$ cat config.mk
export PLATFORM = ihp-sg13g2
export DESIGN_NAME = reg_file_2r1w
export DESIGN_NICKNAME = d
export VERILOG_FILES = /design/src/rtl/reg_file_pkg.sv /design/src/rtl/reg_file_rdport.sv /design/src/rtl/reg_file_2r1w.sv
export SDC_FILE = /design/constraint.sdc
export NUM_CORES = 1
export LEC_CHECK = 0
export ABC_AREA = 1
export BUFFER_PORTS_ARGS = -buffer_cell sg13g2_buf_4
export CORE_MARGIN = 20
export CORE_UTILIZATION = 30
export DETAILED_ROUTE_END_ITERATION = 8
export PLACE_DENSITY = 0.54
export SLEW_MARGIN = 0
export SYNTH_ARGS = -nofsm -noshare
export SYNTH_HDL_FRONTEND = slang
export SYNTH_SLANG_ARGS = --single-unit
export TNS_END_PERCENT = 1
$ cat constraint.sdc
create_clock -name clk -period 0.9 [get_ports clk]
set_input_delay 0.09 -clock clk [delete_from_list [all_inputs] [get_ports clk]]
set_output_delay 0.09 -clock clk [all_outputs]
set_load 0.02 [all_outputs]
$ cat src/rtl/reg_file_pkg.sv
// Shared defaults and the write-legality rule for the 2-read/1-write register file.
package reg_file_pkg;

  localparam int RF_DATA_W_DEF = 4;
  localparam int RF_ADDR_W_DEF = 4;
  localparam int RF_DEPTH_DEF  = 16;

  // A write lands only inside the populated range, and never on a hard-wired zero entry.
  function automatic logic rf_legal_wr(input int unsigned addr, input logic zero_reg,
                                       input int unsigned depth);
    return (addr < depth) && !(zero_reg && (addr == 0));
  endfunction

endpackage

$ cat src/rtl/reg_file_rdport.sv
// One read port: range check, zero-entry rule, write bypass and optional output register.
module reg_file_rdport
  import reg_file_pkg::*;
#(
  parameter int DATA_W   = RF_DATA_W_DEF,
  parameter int ADDR_W   = RF_ADDR_W_DEF,
  parameter int DEPTH    = RF_DEPTH_DEF,
  parameter int READ_REG = 0,
  parameter int BYPASS   = 1,
  parameter int ZERO_REG = 0
) (
  input  logic                    clk,
  input  logic                    clr,
  input  logic [DEPTH*DATA_W-1:0] mem,
  input  logic                    wr_legal,
  input  logic [ADDR_W-1:0]       wr_addr,
  input  logic [DATA_W-1:0]       wr_data,
  input  logic                    rd_en,
  input  logic [ADDR_W-1:0]       rd_addr,
  output logic [DATA_W-1:0]       rd_data
);

  logic [DATA_W-1:0] mem_word;
  logic [DATA_W-1:0] rd_comb;
  logic              in_range;
  logic              zero_hit;
  logic              bypass_hit;

  always_comb begin
    mem_word = '0;
    in_range = 1'b0;
    for (int i = 0; i < DEPTH; i++) begin
      if (rd_addr == ADDR_W'(i)) begin
        mem_word = mem[i*DATA_W +: DATA_W];
        in_range = 1'b1;
      end
    end
    zero_hit   = (ZERO_REG != 0) && (rd_addr == '0);
    bypass_hit = (BYPASS != 0) && wr_legal && (wr_addr == rd_addr);
    // The zero entry wins over a forwarded write.
    if (!in_range || zero_hit) begin
      rd_comb = '0;
    end else if (bypass_hit) begin
      rd_comb = wr_data;
    end else begin
      rd_comb = mem_word;
    end
  end

  generate
    if (READ_REG != 0) begin : g_reg
      logic [DATA_W-1:0] rd_data_q;
      logic [DATA_W-1:0] rd_data_d;

      always_comb begin
        rd_data_d = rd_data_q;
        if (rd_en) begin
          rd_data_d = rd_comb;
        end
      end

      always_ff @(posedge clk or negedge clr) begin
        if (!clr) begin
          rd_data_q <= '0;
        end else begin
          rd_data_q <= rd_data_d;
        end
      end

      assign rd_data = rd_data_q;
    end else begin : g_comb
      logic unused_reg_ctl;
      assign unused_reg_ctl = ^{clk, clr, rd_en};
      assign rd_data        = rd_comb;
    end
  endgenerate

endmodule

$ cat src/rtl/reg_file_2r1w.sv
// Parametrised register file: one write port, two independent read ports, per-entry valid flags.
module reg_file_2r1w
  import reg_file_pkg::*;
#(
  parameter int DATA_W   = RF_DATA_W_DEF,
  parameter int ADDR_W   = RF_ADDR_W_DEF,
  parameter int DEPTH    = RF_DEPTH_DEF,
  parameter int READ_REG = 0,
  parameter int BYPASS   = 1,
  parameter int ZERO_REG = 0
) (
  input  logic              clk,
  input  logic              clr,
  input  logic              wr_en,
  input  logic [ADDR_W-1:0] wr_addr,
  input  logic [DATA_W-1:0] wr_data,
  input  logic              rd_en_a,
  input  logic [ADDR_W-1:0] rd_addr_a,
  output logic [DATA_W-1:0] rd_data_a,
  input  logic              rd_en_b,
  input  logic [ADDR_W-1:0] rd_addr_b,
  output logic [DATA_W-1:0] rd_data_b,
  output logic [DEPTH-1:0]  valid
);

  logic [DEPTH*DATA_W-1:0] mem_q;
  logic [DEPTH*DATA_W-1:0] mem_d;
  logic [DEPTH-1:0]        valid_q;
  logic [DEPTH-1:0]        valid_d;
  logic                    wr_legal;

  // Gating with clr keeps the bypass path quiet while the array is held in reset.
  assign wr_legal = clr && wr_en && rf_legal_wr(32'(wr_addr), (ZERO_REG != 0), DEPTH);

  always_comb begin
    mem_d   = mem_q;
    valid_d = valid_q;
    if (wr_legal) begin
      for (int i = 0; i < DEPTH; i++) begin
        if (wr_addr == ADDR_W'(i)) begin
          mem_d[i*DATA_W +: DATA_W] = wr_data;
          valid_d[i]                = 1'b1;
        end
      end
    end
  end

  always_ff @(posedge clk or negedge clr) begin
    if (!clr) begin
      mem_q   <= '0;
      valid_q <= '0;
    end else begin
      mem_q   <= mem_d;
      valid_q <= valid_d;
    end
  end

  assign valid = valid_q;

  reg_file_rdport #(
    .DATA_W(DATA_W), .ADDR_W(ADDR_W), .DEPTH(DEPTH),
    .READ_REG(READ_REG), .BYPASS(BYPASS), .ZERO_REG(ZERO_REG)
  ) u_rd_a (
    .clk     (clk),
    .clr     (clr),
    .mem     (mem_q),
    .wr_legal(wr_legal),
    .wr_addr (wr_addr),
    .wr_data (wr_data),
    .rd_en   (rd_en_a),
    .rd_addr (rd_addr_a),
    .rd_data (rd_data_a)
  );

  reg_file_rdport #(
    .DATA_W(DATA_W), .ADDR_W(ADDR_W), .DEPTH(DEPTH),
    .READ_REG(READ_REG), .BYPASS(BYPASS), .ZERO_REG(ZERO_REG)
  ) u_rd_b (
    .clk     (clk),
    .clr     (clr),
    .mem     (mem_q),
    .wr_legal(wr_legal),
    .wr_addr (wr_addr),
    .wr_data (wr_data),
    .rd_en   (rd_en_b),
    .rd_addr (rd_addr_b),
    .rd_data (rd_data_b)
  );

endmodule

==> parameters.txt, run 1 <==
Parameter                              Value

Run
  Max Cap Viol    0

STA
  Minimum clock period    approximately 1.2 ns
  Worst hold margin    0.0908 ns
  Pins Over Slew Limit    0
  Setup violation total in the final timing report    8
  Unrepaired setup endpoints after global routing    true
  Number of endpoints with negative hold slack in the final report    0
  Transition time at the pin with the least slew margin    about 0.25 ns
  Tightest slew margin relative to the limit    roughly nine tenths
  Clock tree skew after final layout    0 ns
  Share of the cycle needed by the critical path after routing    129%
  Worst path setup slack after routing    -0.259 ns
  Maximum clock frequency    ~860 MHz
  Number of max-fanout violations in the final report    1

GRT
  All-Layer GR Usage    ~7%
  Largest net degree at the start of global routing    17
  Global route total overflow    0
  Wire length of the first global-routing pass    between 30000 and 40000 microns
  Initial antenna violation count    0
  Via count of the first global-routing pass    4811

Die
  Boundary Pins    45
  Tapcells inserted    0
  Height of the die    roughly 210 microns
  Die Span X    roughly 210 microns
  Die area    43700 sq um
  Placement Rows    between 40 and 50
  Initial core utilization    ~30%
  Core Footprint    around 28000 sq um

Power and ir drop
  Peak supply drop    14.3 mV
  Static Leakage    approximately 1.1 uW
  Total power per unit cell area    1050 nW/um^2

Placement
  Setup slack at placement    -0.205 ns
  Placer's final routability congestion estimate    about 0.55
  Number of port buffers    42
  Detailed placement HPWL    between 15000 and 20000 microns

Synth
  Largest area contributor in the netlist    dfrbpq_1
  Syn Area/Cell    around 14 sq um
  Most used standard cells in the synthesized netlist    nand2_1 (177), o21ai_1 (89), dfrbpq_1 (80), nand3_1 (57), nor2_1 (56)
  Area share of the leading cell type in the synthesized netlist    around 46%
  Post-synthesis register bit count    80
  Most common flop cell mapped by yosys    dfrbpq_1
  Cell count after synthesis    around 620
  Sequential fraction of the synthesis area    between 40% and 50%
  Top cells by area, synth    dfrbpq_1 (46%), nand2_1 (15%), o21ai_1 (9.4%), nand3_1 (6.0%), nor2_1 (4.7%)
  Most used standard cell by instance count after synthesis    nand2_1
  Synthesized area    approximately 8600 sq um
  Net count after synthesis    approximately 640
  Synth unique cells    20
  Warnings, synthesis    1

Setup path
  Dominant cell type by count on the critical path    nor2_2
  Max stage delay on crit path    0.19 ns
  Cell breakdown of the critical path    nand3_1, nand2_1, nor2_2, nand3_1, nor2_2, nor2_2, buf_4
  Data required time of the worst path    between 0.8 and 0.9 ns
  Critical Path Source Type    flip-flop
  Arrival time of the worst setup path    ~1.1 ns
  Gate family responsible for the most delay along the worst path    simple AND/OR/NAND/NOR gates
  Critical path class    reg2out
  Slowest-stage cell, CP    dfrbpq_1
  Biggest fanout along the worst timing path    3
  Worst Setup End Kind    output pin
  Worst r2r src    mem_q[30]$_DFFE_PN0P_
  Beginning of the critical path    mem_q[50]$_DFFE_PN0P_
  Critical path buffers and inverters    1

Detailed routing
  Average wire per standard cell    29.8 microns
  DRC violation count after routing    0
  Detailed Routing Iterations Pass 1    4
  Wirelength, routed    roughly 23000 microns
  DR vias/cell    between 6 and 7
  ANT nets after route    0
  Via count    ~4.6k
  Initial detailed-routing violation count    roughly 330

CTS
  Post-CTS Setup Bufs    0
  Clock transition at the register clock pins on the worst setup and hold paths after CTS    roughly 0.030 ns
  Buffer cell driving the clock tree root    buf_8
  Insertion delay of the later-clocked pin in the worst-skew pair    slightly above 0.3 ns
  Max clock buf depth    2
  TritonCTS buffer count    17
  CTS H-Tree Depth    4
  Clock tree from TritonCTS    built
  Clock sink count    80

Finish
  Ant diodes    0
  Growth of design area from synthesis to finish    26.5%
  Share of layout cells above drive strength 1    roughly 28%
  Post-layout nets    782
  Number of filler cells placed in the layout    between 1.5k and 2k

Run status
  Violated checks    max-fanout violations, negative setup slack
  Status    finished, violations left

Hold path
  Class of the tightest hold or removal check    in2reg
  Hold wc startpoint    wr_data[1]
-- registers in the layout, summed over array words and instances (netlist names) --
name and flops:
valid 16, mem_q 64
-- logic make-up after synthesis --
kind of cell / after synthesis / share of synthesized area (%)
DFF: 80 / 45.7
and+or+nand+nor: 375 / 36.4
AOI/OAI and AO/OA: 94 / 9.94
buffers and inverters: 62 / 7.17
xor gates and xnor gates: 5 / 0.846
-- report_power, final --
group | internal, uW | switching, uW
Sequential | 5710 | 376
Combinational | 681 | 833
Clock | 2660 | 1170
-- cell usage in the layout, fill, tap and decap left out, drive strengths merged --
cell type,netlist,layout
dfrbpq,80,80
o21ai,89,89
nand2b,16,16
buf,19,162
a21oi,5,5
inv,43,43
nor2b,6,6
xor2,4,4
nand3,57,57
xnor2,1,1
nand2,207,207
nor3,5,5
nor2,84,84
-- routing by layer --
metal / up-vias / GRT usage, % / wire length (microns) / share of wire, %
Metal2: 2113 / 16.2 / 10600 / 47
Metal3: 128 / 12.3 / 10900 / 48
Metal5: - / 0 / 0 / 0
Metal4: 0 / 0.312 / 1150 / 5.1
Metal1: 2329 / - / - / -
-- final cells by class --
class	instances	area, sq um	area share [%]
repair buffers	145	1790	16.5
inverters	43	259	2.39
flip-flops and latches	80	3950	36.4
clock buffers	17	749	6.91
multi-input cells	474	4100	37.8
-- worst paths after layout --
kind	end	slack, ns	cells past startpoint
max	rd_data_b[2]	-0.26	7
min	mem_q[9]$_DFFE_PN0P_	0.09	3
max reg2reg	mem_q[30]$_DFFE_PN0P_	0.39	3
min reg2reg	valid[5]$_DFFE_PN0P_	0.28	1
max in group asynchronous	mem_q[41]$_DFFE_PN0P_	0.14	4
min in group asynchronous	mem_q[8]$_DFFE_PN0P_	0.19	2
-- per-stage QoR --
stage | util (%) | std cells | instance area [sq um] | power [uW] | setup TNS, ns
final | 38.6 | 759 | 10900 | 11400 | -1.79
after global routing | 38.6 | 759 | 10900 | 11900 | -2.72
after CTS | 38.6 | 759 | 10800 | 11500 | -1.96
after detailed placement | 35.6 | 742 | 10000 | 7600 | -13.73
after global placement | 35.6 | 742 | 10000 | 7570 | -11.51
after floorplan | - | 616 | 8580 | 6760 | 0
-- tightest hold or removal path, cell delays in order --
cell and delay, ns:
buf_4 0.06, inv_1 0.11, o21ai_1 0.10
-- timing repair --
action	4_1_cts	5_1_grt
hold buffers	0	0
gates cloned	0	0
resized for setup	29	3
endpoints found under the setup margin	8	8
pin swaps	13	10
No activity file was read; power rests on OpenSTA's default activity.
==> inputs of run 2 (changes only) <==
--- a/config.mk
+++ b/config.mk
@@ -6,13 +6,14 @@
 export NUM_CORES = 1
 export LEC_CHECK = 0
 export ABC_AREA = 1
-export BUFFER_PORTS_ARGS = -buffer_cell sg13g2_buf_4
 export CORE_MARGIN = 20
-export CORE_UTILIZATION = 30
+export CORE_UTILIZATION = 63
 export DETAILED_ROUTE_END_ITERATION = 8
-export PLACE_DENSITY = 0.54
+export DONT_BUFFER_PORTS = 1
+export PLACE_DENSITY = 0.9
 export SLEW_MARGIN = 0
 export SYNTH_ARGS = -nofsm -noshare
 export SYNTH_HDL_FRONTEND = slang
+export SYNTH_HIERARCHICAL = 1
 export SYNTH_SLANG_ARGS = --single-unit
 export TNS_END_PERCENT = 1
==> parameters.txt, run 2 <==
Parameter                              Value

Setup path
  Critical path class    reg2out (unchanged)
  Data required time of the worst path    0.81 ns (about the same)
  Worst Setup End Kind    output pin (unchanged)
  Critical Path Source Type    flip-flop (unchanged)
  Arrival time of the worst setup path    1.12 ns (was 1.07 ns)
  Biggest fanout along the worst timing path    3 (unchanged)

GRT
  Via count of the first global-routing pass    4699 (was 4811)
  Wire length of the first global-routing pass    32500 microns (was 34000 microns)
  Initial antenna violation count    0 (unchanged)
  All-Layer GR Usage    11.3% (was 7.10%)
  Largest net degree at the start of global routing    82 (was 17)
  Global route total overflow    0 (unchanged)

Detailed routing
  Detailed Routing Iterations Pass 1    4 (unchanged)
  Wirelength, routed    21900 microns (was 22600 microns)
  DRC violation count after routing    0 (unchanged)
  Via count    5168 (was 4570)
  ANT nets after route    0 (unchanged)
  Average wire per standard cell    28.8 microns (was 29.8 microns)
  DR vias/cell    6.79 (was 6.02)
  Initial detailed-routing violation count    603 (was 326)

CTS
  TritonCTS buffer count    17 (unchanged)
  Max clock buf depth    2 (unchanged)
  Clock transition at the register clock pins on the worst setup and hold paths after CTS    0.03 ns (about the same)
  Buffer cell driving the clock tree root    buf_4 (was buf_8)
  Clock sink count    80 (unchanged)
  CTS H-Tree Depth    4 (unchanged)
  Insertion delay of the later-clocked pin in the worst-skew pair    0.34 ns (was 0.31 ns)
  Hold-fix buffers at CTS    7 (was 0)
  Clock tree from TritonCTS    built (unchanged)

Power and ir drop
  Static Leakage    0.286 uW (was 1.15 uW)
  Peak supply drop    16.0 mV (was 14.3 mV)
  Total power per unit cell area    948 nW/um^2 (was 1050 nW/um^2)

STA
  Setup violation total in the final timing report    8 (unchanged)
  Tightest slew margin relative to the limit    89.8% (was 90.1%)
  Maximum clock frequency    828 MHz (was 863 MHz)
  Share of the cycle needed by the critical path after routing    134% (was 129%)
  Unrepaired setup endpoints after global routing    true (unchanged)
  Worst path setup slack after routing    -0.307 ns (was -0.259 ns)
  Worst hold margin    -0.146 ns (was 0.0908 ns)
  Pins Over Slew Limit    0 (unchanged)
  Transition time at the pin with the least slew margin    0.255 ns (was 0.247 ns)
  Clock tree skew after final layout    0 ns (unchanged)
  Minimum clock period    1.21 ns (was 1.16 ns)
  Number of max-fanout violations in the final report    1 (unchanged)
  Number of endpoints with negative hold slack in the final report    80 (was 0)

Synth
  Synthesized area    9040 sq um (was 8580 sq um)
  Post-synthesis register bit count    80 (unchanged)
  Area share of the leading cell type in the synthesized netlist    43.3% (was 45.7%)
  Sequential fraction of the synthesis area    43.3% (was 45.7%)
  Most used standard cells in the synthesized netlist    nand2_1 (255), nand3_1 (138), dfrbpq_1 (80), nor2_1 (49), inv_1 (29) (was nand2_1 (177), o21ai_1 (89), dfrbpq_1 (80), nand3_1 (57), nor2_1 (56))
  Cell count after synthesis    690 (was 616)
  Warnings, synthesis    5 (was 1)
  Largest area contributor in the netlist    dfrbpq_1 (unchanged)
  Top cells by area, synth    dfrbpq_1 (43%), nand2_1 (20%), nand3_1 (14%), nor2_1 (3.9%), nor2_2 (3.1%) (was dfrbpq_1 (46%), nand2_1 (15%), o21ai_1 (9.4%), nand3_1 (6.0%), nor2_1 (4.7%))
  Syn Area/Cell    13.1 sq um (was 13.9 sq um)
  Synth unique cells    21 (was 20)
  Net count after synthesis    711 (was 637)
  Most used standard cell by instance count after synthesis    nand2_1 (unchanged)
  Most common flop cell mapped by yosys    dfrbpq_1 (unchanged)

Run
  Max Cap Viol    0 (unchanged)

Die
  Die area    25500 sq um (was 43700 sq um)
  Placement Rows    30 (was 44)
  Die Span X    160 microns (was 209 microns)
  Boundary Pins    45 (unchanged)
  Height of the die    160 microns (was 209 microns)
  Initial core utilization    66.7% (was 30.5%)
  Core Footprint    13600 sq um (was 28100 sq um)
  Tapcells inserted    0 (unchanged)

Run status
  Status    finished, violations left (unchanged)
  Violated checks    negative hold slack, max-fanout violations, negative setup slack (was max-fanout violations, negative setup slack)

Finish
  Post-layout nets    784 (was 782)
  Top reg by flops    mem_q (unchanged)
  Growth of design area from synthesis to finish    10.9% (was 26.5%)
  Share of layout cells above drive strength 1    20.8% (was 28.3%)
  Number of filler cells placed in the layout    619 (was 1805)
  Area of all placed cells without fillers    10000 sq um (was 10900 sq um)
  Ant diodes    0 (unchanged)
  Finished Core Util    74.0% (was 38.6%)
  Flip-flop count of the largest register, all copies and words added    64 (unchanged)
  Most common cell after layout, fill and taps aside    nand2_1 (unchanged)
  Commonest cells after routing, fill and taps aside    nand2_1 (249), nand3_1 (138), dfrbpq_1 (60) (was nand2_1 (176), o21ai_1 (89), dfrbpq_1 (64))

Hold path
  Class of the tightest hold or removal check    in2async (was in2reg)

Placement
  Number of port buffers    0 (was 42)
  Detailed placement HPWL    15400 microns (was 18400 microns)
  Instance area after placement    9310 sq um (was 10000 sq um)
  Placer's final routability congestion estimate    0.517 (was 0.552)
run 2: cell count changes in the layout (fill, tap and decap cells not counted), sizes merged, moves of 3 or more:
cell,delta
nand3,+81
buf,-77
o21ai,-72
nand2,+62
nor2,-9
nor2b,+9
nand2b,+8
dlygate4sd3,+7
inv,-4
a21oi,-3
run 2: stage by stage:
step | cells | worst slack, ns | total power (uW) | TNS (ns)
floorplan | 690 | 0.109 | 6720 | 0
global placement | 726 | -0.0789 | 7040 | -2.34
detailed placement | 726 | -0.124 | 7100 | -3.83
CTS | 753 | -0.292 | 9450 | -1.98
global route | 761 | -0.370 | 9800 | -2.59
finish | 761 | -0.307 | 9510 | -2.02
run 2: report_power, final:
group	switching [uW]	internal, uW
sequential	477	5720
clock	918	1340
combinational	625	428
run 2: layout make-up:
| type | count | area [sq um] | area share, % |
|---|---|---|---|
| timing repair buffer | 75 | 775 | 7.73 |
| multi-input combinational | 550 | 4660 | 46.5 |
| sequential | 80 | 3960 | 39.4 |
| inverter | 39 | 245 | 2.44 |
| clock buffer | 17 | 392 | 3.91 |
run 2: path summary, 6_finish.rpt:
check / startpoint / end / slack [ns] / cells past startpoint
hold reg to reg: mem_q[9]$_DFFE_PN0P_ / mem_q[9]$_DFFE_PN0P_ / 0.30 / 2
min in group clk: wr_addr[0] / mem_q[42]$_DFFE_PN0P_ / 0.01 / 4
setup / recovery: mem_q[11]$_DFFE_PN0P_ / rd_data_a[3] / -0.31 / 7
setup reg to reg: mem_q[21]$_DFFE_PN0P_ / mem_q[21]$_DFFE_PN0P_ / 0.40 / 3
hold / removal: clr / mem_q[16]$_DFFE_PN0P_ / -0.15 / 0
max in group asynchronous: clr / mem_q[33]$_DFFE_PN0P_ / 0.98 / 0
run 2: layer usage:
layer	wire length [microns]	track usage, %	vias to the layer above	share of wire, %
Metal3	9560	17.8	441	44
Metal5	82	0	-	0.37
Metal1	-	-	2411	-
Metal4	2900	1.22	14	13
Metal2	9380	27.7	2302	43
run 2: critical path: stages, from the launching register on:
cell and delay [ns]:
dfrbpq_2 0.20, nand3_1 0.05, nand2_1 0.08, nor2_2 0.06
nand3_1 0.15, nor2_1 0.09, nor2b_1 0.05, buf_2 0.10
run 2: logic make-up after synthesis:
| group | share of synthesized area, % |
|---|---|
| AOI/OAI and AO/OA | 1.91 |
| DFF | 43.3 |
| buffers and inverters | 5.98 |
| and+or+nand+nor | 48.1 |
| xor gates and xnor gates | 0.642 |
run 2: timing repair:
action | 4_1_cts | 5_1_grt
endpoints found under the setup margin | 8 | 40
setup buffers | 3 | 0
pin swaps | 10 | 8
gates resized for setup | 23 | 26
hold endpoints to repair | 151 | 80
gates cloned | 0 | 0
==> inputs of run 3 (changes only) <==
--- a/config.mk
+++ b/config.mk
@@ -5,12 +5,11 @@
 export SDC_FILE = /design/constraint.sdc
 export NUM_CORES = 1
 export LEC_CHECK = 0
-export ABC_AREA = 1
 export CORE_MARGIN = 20
 export CORE_UTILIZATION = 63
 export DETAILED_ROUTE_END_ITERATION = 8
 export DONT_BUFFER_PORTS = 1
-export PLACE_DENSITY = 0.9
+export PLACE_DENSITY = 0.87
 export SLEW_MARGIN = 0
 export SYNTH_ARGS = -nofsm -noshare
 export SYNTH_HDL_FRONTEND = slang
==> parameters.txt, run 3 <==
Parameter                              Value

STA
  Worst hold margin    -0.140 ns (was -0.146 ns)
  Number of max-fanout violations in the final report    1 (unchanged)
  Share of the cycle needed by the critical path after routing    146% (was 134%)
  Number of endpoints with negative hold slack in the final report    80 (unchanged)
  Tightest slew margin relative to the limit    89.5% (was 89.8%)
  Maximum clock frequency    761 MHz (was 828 MHz)
  Pins Over Slew Limit    0 (unchanged)
  Transition time at the pin with the least slew margin    0.262 ns (was 0.255 ns)
  Setup violation total in the final timing report    8 (unchanged)
  Clock tree skew after final layout    0 ns (unchanged)
  Unrepaired setup endpoints after global routing    true (unchanged)
  Worst path setup slack after routing    -0.414 ns (was -0.307 ns)
  Minimum clock period    1.31 ns (was 1.21 ns)

GRT
  Via count of the first global-routing pass    3982 (was 4699)
  All-Layer GR Usage    10.9% (was 11.3%)
  Largest net degree at the start of global routing    83 (was 82)
  Global route total overflow    0 (unchanged)
  Initial antenna violation count    0 (unchanged)
  Wire length of the first global-routing pass    29300 microns (was 32500 microns)

Setup path
  Critical Path Source Type    flip-flop (unchanged)
  Slowest-stage cell, CP    dfrbpq_2 (unchanged)
  Data required time of the worst path    0.81 ns (about the same)
  Cell breakdown of the critical path    mux2_1, and3_1, a221oi_1, and4_1, a22oi_1, buf_2 (was nand3_1, nand2_1, nor2_2, nand3_1, nor2_1, nor2b_1, buf_2)
  Max stage delay on crit path    0.19 ns (was 0.20 ns)
  Worst Setup End Kind    output pin (unchanged)
  Gate family responsible for the most delay along the worst path    simple AND/OR/NAND/NOR gates (unchanged)
  Critical path class    reg2out (unchanged)
  Critical path buffers and inverters    1 (unchanged)
  Biggest fanout along the worst timing path    3 (unchanged)
  Arrival time of the worst setup path    1.22 ns (was 1.12 ns)

Die
  Placement Rows    30 (unchanged)
  Height of the die    157 microns (was 160 microns)
  Tapcells inserted    0 (unchanged)
  Die Span X    157 microns (was 160 microns)
  Core Footprint    13200 sq um (was 13600 sq um)
  Initial core utilization    65.2% (was 66.7%)
  Boundary Pins    45 (unchanged)
  Die area    24600 sq um (was 25500 sq um)

Finish
  Most common cell after layout, fill and taps aside    mux2_1 (was nand2_1)
  Growth of design area from synthesis to finish    9.82% (was 10.9%)
  Top reg by flops    mem_q (unchanged)
  Post-layout nets    562 (was 784)
  Ant diodes    0 (unchanged)
  Finished Layout Cells    539 (was 761)
  Flip-flop count of the largest register, all copies and words added    64 (unchanged)
  Share of layout cells above drive strength 1    13.0% (was 20.8%)
  Commonest cells after routing, fill and taps aside    mux2_1 (84), dfrbpq_1 (70), buf_1 (67) (was nand2_1 (249), nand3_1 (138), dfrbpq_1 (60))
  Number of filler cells placed in the layout    564 (was 619)

Detailed routing
  DR vias/cell    7.68 (was 6.79)
  Amount of wire on Metal4 after detailed routing    2230 microns (was 2900 microns)
  Metal3 wirelength from detailed routing    8720 microns (was 9560 microns)
  DRC violation count after routing    0 (unchanged)
  Average wire per standard cell    36.9 microns (was 28.8 microns)
  Via count    4139 (was 5168)
  Detailed Routing Iterations Pass 1    4 (unchanged)
  Wirelength, routed    19900 microns (was 21900 microns)
  Highest routed metal layer    Metal5 (unchanged)
  Metal2 WL    8780 microns (was 9380 microns)
  ANT nets after route    0 (unchanged)
  Initial detailed-routing violation count    426 (was 603)

Placement
  Detailed placement HPWL    13400 microns (was 15400 microns)
  Setup slack at placement    -0.163 ns (was -0.124 ns)
  Placer's final routability congestion estimate    0.559 (was 0.517)
  Placed Cells    507 (was 726)
  Number of port buffers    0 (unchanged)

Synth
  Area share of the leading cell type in the synthesized netlist    45.6% (was 43.3%)
  Most used standard cell by instance count after synthesis    mux2_1 (was nand2_1)
  Syn Area/Cell    18.7 sq um (was 13.1 sq um)
  Proportion of synthesized area in mux cells    18.2% (was 0%)
  Post-synthesis register bit count    80 (unchanged)
  Simple-Gate Fraction of Synth Area    19.4% (was 48.1%)
  Synthesized area    8590 sq um (was 9040 sq um)
  Most used standard cells in the synthesized netlist    mux2_1 (86), dfrbpq_1 (80), a22oi_1 (32), nand3_1 (32), nor2b_1 (28) (was nand2_1 (255), nand3_1 (138), dfrbpq_1 (80), nor2_1 (49), inv_1 (29))
  Largest area contributor in the netlist    dfrbpq_1 (unchanged)
  Synthesized-area fraction occupied by ao, oa, aoi and oai cells    8.92% (was 1.91%)
  Top cells by area, synth    dfrbpq_1 (46%), mux2_1 (18%), a22oi_1 (4.0%), nand3_1 (3.4%), nor2b_1 (3.0%) (was dfrbpq_1 (43%), nand2_1 (20%), nand3_1 (14%), nor2_1 (3.9%), nor2_2 (3.1%))
  Dominant combinational cell family by area after synthesis    simple AND/OR/NAND/NOR gates (unchanged)
  Most common flop cell mapped by yosys    dfrbpq_1 (unchanged)
  Sequential fraction of the synthesis area    45.6% (was 43.3%)
  Net count after synthesis    481 (was 711)
  Cell count after synthesis    460 (was 690)
  Xor and xnor area share after synthesis    1.35% (was 0.642%)
  Warnings, synthesis    5 (unchanged)
  Synth unique cells    35 (was 21)

Run status
  Status    finished, violations left (unchanged)
  Violated checks    negative hold slack, max-fanout violations, negative setup slack (unchanged)

CTS
  TritonCTS buffer count    17 (unchanged)
  Max clock buf depth    2 (unchanged)
  Buffer cell driving the clock tree root    buf_4 (unchanged)
  Hold-fix buffers at CTS    6 (was 7)
  Clock transition at the register clock pins on the worst setup and hold paths after CTS    0.03 ns (about the same)
  Clock sink count    80 (unchanged)
  CTS H-Tree Depth    4 (unchanged)
  Clock tree from TritonCTS    built (unchanged)
  Insertion delay of the later-clocked pin in the worst-skew pair    0.33 ns (was 0.34 ns)

Power and ir drop
  Static Leakage    0.301 uW (was 0.286 uW)
  Total power per unit cell area    1040 nW/um^2 (was 948 nW/um^2)
  Peak supply drop    12.8 mV (was 16.0 mV)

Run
  Max Cap Viol    0 (unchanged)

Hold path
  Class of the tightest hold or removal check    in2async (unchanged)
## run 3: changes by cell type after synthesis, moves of 14 or more
cell     before  now
inv_1        29   15
nand3_1     138   32
nor2_1       49   13
nor2_2       26    3
nand2_2      14    0
mux2_1        0   86
nand2_1     255   16
nor2b_1       9   28
a22oi_1       0   32
## run 3: cell type report
type / instances / area [sq um] / area share [%]
clock buffers: 17 / 392 / 4.15
inverters: 15 / 81.6 / 0.865
multi-input cells: 334 / 4160 / 44.1
flip-flops and latches: 80 / 3940 / 41.7
repair buffers: 93 / 864 / 9.15
## run 3: final timing paths
kind | start | endpoint | slack [ns] | cells after the start
max in group asynchronous | clr | mem_q[46]$_DFFE_PN0P_ | 0.98 | 0
max | mem_q[42]$_DFFE_PN0P_ | rd_data_b[2] | -0.41 | 6
min reg2reg | mem_q[3]$_DFFE_PN0P_ | mem_q[3]$_DFFE_PN0P_ | 0.34 | 1
min in group clk | wr_addr[0] | valid[8]$_DFFE_PN0P_ | 0.02 | 2
max reg2reg | mem_q[6]$_DFFE_PN0P_ | mem_q[6]$_DFFE_PN0P_ | 0.33 | 3
min | clr | valid[4]$_DFFE_PN0P_ | -0.14 | 0
## run 3: what timing repair did
action                     in CTS  in global routing
setup buffers                   0                  1
setup endpoints to repair       8                 16
pin swaps                      11                 11
hold endpoints to repair      145                 80
resized for setup              11                  8
gates cloned                    0                  0
## run 3: metrics by stage
stage / util (%) / setup TNS [ns] / power, uW / cell area, sq um
2_1_floorplan: - / -0.269 / 7020 / 8610
3_3_place_gp: 66.9 / -3.60 / 7350 / 8810
3_5_place_dp: 66.9 / -5.28 / 7410 / 8810
4_1_cts: 70.9 / -3.14 / 9720 / 9330
5_1_grt: 71.6 / -3.65 / 10100 / 9440
6_report: 71.6 / -3.11 / 9770 / 9440
## run 3: cell families after synthesis
kind of cell / after synthesis
xor+xnor: 8
simple gates: 169
mux: 86
compound gates: 71
flops: 80
buf+inv: 46
## run 3: metal layers
layer | up-vias | global-route usage (%)
Metal4 | 15 | 1.87
Metal2 | 1919 | 26.1
Metal1 | 1877 | -
Metal5 | - | 0.0732
Metal3 | 328 | 16.9
## run 3: power breakdown
part | total (uW) | switching, uW | internal, uW
Clock | 2260 | 920 | 1340
Combinational | 1330 | 560 | 774
Sequential | 6180 | 450 | 5730
